**config.mk**
```make
export PLATFORM = asap7
export DESIGN_NAME = authentication_ctrl
export DESIGN_NICKNAME = d
export VERILOG_FILES = /design/src/rtl/authentication_ctrl.sv
export SDC_FILE = /design/constraint.sdc
export NUM_CORES = 1
export LEC_CHECK = 0
export BUFFER_PORTS_ARGS = -buffer_cell BUFx2_ASAP7_75t_R
export CORE_MARGIN = 1
export CORE_UTILIZATION = 57
export CORNER = TC
export DETAILED_ROUTE_END_ITERATION = 6
export GPL_TIMING_DRIVEN = 0
export PLACE_DENSITY_LB_ADDON = 0.1
export SKIP_CTS_REPAIR_TIMING = 1
export SLEW_MARGIN = 20
export SYNTH_ARGS = -nofsm -noshare
export SYNTH_HDL_FRONTEND = slang
export SYNTH_SLANG_ARGS = --single-unit
```
**constraint.sdc**
```tcl
# times in ps, capacitances in fF
create_clock -name clk -period 607 [get_ports clk]
set_input_delay 0 -clock clk [delete_from_list [all_inputs] [get_ports clk]]
set_output_delay 0 -clock clk [all_outputs]
set_load 3 [all_outputs]
```
**src/rtl/authentication_ctrl.sv**
```systemverilog
// Account/PIN lookup against a fixed 10-entry ROM, with a registered match result,
// a count of failed login attempts and a sticky lockout flag.
module authentication_ctrl #(
    parameter int NUM_ACCTS = 10,
    parameter int ACC_W     = 12,
    parameter int PIN_W     = 4,
    parameter int IDX_W     = 4,
    parameter int MAX_FAILS = 3
) (
    input  logic             clk,
    input  logic             reset,
    input  logic [ACC_W-1:0] acc_number,
    input  logic [PIN_W-1:0] pin,
    input  logic             action,
    input  logic             de_auth,
    output logic             was_successful,
    output logic [IDX_W-1:0] acc_index,
    output logic             exit_on_three_failures
);

    // Account numbers are decimal values reduced to ACC_W bits.
    localparam logic [ACC_W-1:0] ACCT [10] = '{
        ACC_W'(32'd1234), ACC_W'(32'd5673), ACC_W'(32'd3487), ACC_W'(32'd2352),
        ACC_W'(32'd9999), ACC_W'(32'd3546), ACC_W'(32'd7896), ACC_W'(32'd6688),
        ACC_W'(32'd6776), ACC_W'(32'd1356)
    };
    localparam logic [PIN_W-1:0] PINS [10] = '{
        PIN_W'(4'b0000), PIN_W'(4'b0001), PIN_W'(4'b0010), PIN_W'(4'b1111),
        PIN_W'(4'b1100), PIN_W'(4'b0101), PIN_W'(4'b0110), PIN_W'(4'b0111),
        PIN_W'(4'b1011), PIN_W'(4'b1001)
    };
    localparam logic [2:0] MAX_CNT = 3'(MAX_FAILS);

    logic             succ_q, succ_d;
    logic [IDX_W-1:0] idx_q, idx_d;
    logic             lock_q, lock_d;
    logic [2:0]       fail_cnt_q, fail_cnt_d;
    logic             de_auth_q;

    logic             hit_any;
    logic [IDX_W-1:0] hit_idx;
    logic             lock_eff;
    logic             rise;

    always_comb begin
        hit_any = 1'b0;
        hit_idx = '0;
        // Ascending scan: the highest matching index overwrites earlier ones.
        for (int unsigned i = 0; i < 32'(NUM_ACCTS); i++) begin
            if (acc_number == ACCT[i] && (!action || pin == PINS[i])) begin
                hit_any = 1'b1;
                hit_idx = IDX_W'(i);
            end
        end
    end

    always_comb begin
        lock_eff   = lock_q & action;
        succ_d     = hit_any & ~de_auth & ~lock_eff;
        idx_d      = succ_d ? hit_idx : '0;
        rise       = de_auth & ~de_auth_q;
        fail_cnt_d = fail_cnt_q;
        if (rise && action) begin
            if (succ_q)
                fail_cnt_d = '0;
            else if (fail_cnt_q < MAX_CNT)
                fail_cnt_d = fail_cnt_q + 3'd1;
        end
        lock_d = lock_q | (fail_cnt_d == MAX_CNT);
    end

    always_ff @(posedge clk or negedge reset) begin
        if (!reset) begin
            succ_q     <= 1'b0;
            idx_q      <= '0;
            lock_q     <= 1'b0;
            fail_cnt_q <= '0;
            de_auth_q  <= 1'b0;
        end else begin
            succ_q     <= succ_d;
            idx_q      <= idx_d;
            lock_q     <= lock_d;
            fail_cnt_q <= fail_cnt_d;
            de_auth_q  <= de_auth;
        end
    end

    assign was_successful         = succ_q;
    assign acc_index              = idx_q;
    assign exit_on_three_failures = lock_q;

endmodule

```
==> metrics <==
status completed; clk sink count 10; Worst Setup End Kind flop; Root Driver BUFx2; Buf/Inv on CP 0; Hold Path Depth 3; site row count 17; Critical Path Slowest Stage Cell DFFASRHQNx1; Reg clk slew, reported paths 17 ps; leakage power ~0.013 uW; Final WS setup 411 ps; routability cong. ~0.52; DRT Wirelength roughly 250 um; IO Count 26; RSZ-0062 raised after global routing no; M4 WL 30 um; largest cells by area after synthesis DFFASRHQNx1, OR4x1, INVx1, OR3x1, NAND2x1; buffer levels on the longest clock path 2; global route overflow 0; First-pass DRT Iterations 2; Port Buffers 25; routed via count between 1000 and 1500; dpl ws 377 ps; Mapped Avg Cell Area approximately 0.12 um2; hold path start de_auth; core footprint 21.6 um2; Top delay family on crit path simple AND/OR/NAND/NOR gates; cell taking the most area after synthesis DFFASRHQNx1; HP Class input port to flop; remaining routing DRC violations 0; Reg2Reg Launch Point de_auth_q; Clock Skews 2.48 ps; final setup fails 0; post-route clock period utilization 0.323; Setup Crit Path Kind flop to flop; minimum clock period 196 ps; filler instances 130; DR vias/cell 6.21; max-cap violations 0; total inserted antenna cells 0; VDD IR max 1.07 mV; area occupied by multi-input gates between 7 and 8 um2; H-tree Lvls 1; YS warnings 1; Clk Latency, worst-skew pair about 38 ps; dpl hpwl 217 um; Min-Delay Endpoint de_auth_q; DP Cell Count 176; wire length on M3 around 130 um; nets@finish 172; register area share after synthesis 0.296; largest net degree at the start of global routing 11; power per cell area 2100 nW/um2; TritonCTS Buffers 3; CTS tree done; Final Hold Fails 0; Total Routing Usage GR 0.0752; R2R depth 5; distinct cell type count after synthesis 21; Slew HR 0.873; area grow syn2layout 29.6%; crit path cell chain AND3x1, AND2x2, AO21x1, OR3x1, NAND2x1; die width 6.74 um; Finished Layout Cells 184; post-route M2 wirelength approximately 72 um; initial core utilization 0.594; FMAX slightly above 5000 MHz; Setup TNS 0 ps; share of the synthesized area in the top cell type 0.296; initial drt markers 32; first-pass GRT wire length 434 um; Gate Count Post-Synth 108; post-synthesis instance area about 13 um2; #FFs+latches synth 10; die area around 45 um2; FF-to-FF End exit_on_three_failures; fin. max-slew vios 0; fin util 0.770; share of layout cells above drive strength 1 0.380; per-cell routed wire length 1.34 um; Crit path required time 626 ps; vias in the first global route ~1100; Die H 6.74 um; R2R Setup Slk between 400 and 500 ps; peak fanout along the critical path 3; Register Area 3.79 um2; number of routed nets with antenna violations 0; worst slew pin tran a little over 40 ps; CP peak stage delay 55 ps; crit start category flop; WHS 3.03 ps; CP arrival 215 ps
-- final cells by class --
class                           count  area share
Inverter                           23      0.0606
Tie cell                           10      0.0263
Multi-Input combinational cell     73       0.471
Tap cell                           34      0.0597
Sequential cell                    10       0.228
Timing Repair Buffer               30       0.132
Clock buffer                        3      0.0132
Buffer                              1     0.00878
-- synth_stat cells --
library cell  instances
OR3x1                 9
AND3x1                1
AND2x2                6
OR2x2                 2
INVx1                23
OA31x2                3
NOR2x1                3
TIEHIx1               1
AO21x1                4
AOI211x1              2
OR4x1                10
OR5x1                 6
BUFx6f                1
OR5x2                 2
AOI21x1               3
OA21x2                5
NAND3x1               1
NAND2x1               8
OR4x2                 5
OAI21x1               3
DFFASRHQNx1          10
-- power by group --
part	internal, uW	leakage, uW	switching, uW	total, uW
logic	4.40	0.0107	6.25	10.7
registers	13.6	0.00171	0.0474	13.6
clock network	5.07	0.000205	5.57	10.6
total	23.0	0.0127	11.9	34.9
-- placed cells by master (no fill, tap or decap), types with 2 or more instances in the layout --
cell type / instances
BUFx2: 33
OR4x1: 10
OA31x2: 3
DFFASRHQNx1: 10
AOI21x1: 3
AOI211x1: 2
OR5x1: 6
NOR2x1: 3
OR4x2: 5
AO21x1: 4
OR3x1: 9
NAND2x1: 8
OAI21x1: 3
OR2x2: 2
INVx1: 23
OA21x2: 5
TIEHIx1: 10
OR5x2: 2
AND2x2: 6
-- logic make-up (layout without fill, tap and decap cells) --
| kind of cell | Yosys count | in the layout | share of synthesized area |
|---|---|---|---|
| other cells | 1 | 10 | 0.00341 |
| simple gates | 53 | 53 | 0.411 |
| compound gates | 20 | 20 | 0.200 |
| flops | 10 | 10 | 0.296 |
| buf+inv | 24 | 57 | 0.0899 |
-- worst reg2reg max path, stage delays in order, from the launching register on --
cell and delay, ps:
DFFASRHQNx1 55, AND3x1 24, AND2x2 26, AO21x1 28
OR3x1 33, NAND2x1 12
-- stage by stage --
| stage | instance area, um2 | total power (uW) |
|---|---|---|
| 3_3_place_gp | 16.0 | 23.8 |
| 5_1_grt | 16.6 | 36.2 |
| 2_1_floorplan | 13.2 | 19.2 |
| 4_1_cts | 16.2 | 34.4 |
| 3_5_place_dp | 16.0 | 23.9 |
| 6_report | 16.6 | 34.9 |
-- registers in the layout, indices dropped and copies added, names as in the netlist --
register / cells
acc_index: 4
de_auth_q: 1
exit_on_three_failures: 1
fail_cnt_q: 3
was_successful: 1
-- per-layer routing --
| metal | GRT usage | share of wire |
|---|---|---|
| M2 | 0.143 | 0.29 |
| M3 | 0.165 | 0.53 |
| M5 | 0.0348 | 0.049 |
| M4 | 0.0224 | 0.12 |
| M7 | 0 | 0 |
| M6 | 0 | 0 |
-- how the worst max path moves through the flow --
| stage | depth (start not counted) | slack, ps | end | from |
|---|---|---|---|---|
| 2_1_floorplan | 6 | 406 | was_successful | acc_number[6] |
| 3_3_place_gp | 7 | 379 | was_successful | acc_number[6] |
| 3_5_place_dp | 7 | 377 | was_successful | acc_number[6] |
| 4_1_cts | 5 | 410 | exit_on_three_failures | de_auth_q |
| 5_1_grt | 5 | 404 | exit_on_three_failures | de_auth_q |
| 6_report | 5 | 411 | exit_on_three_failures | de_auth_q |
Note: power is estimated with default switching activity, not from simulation.
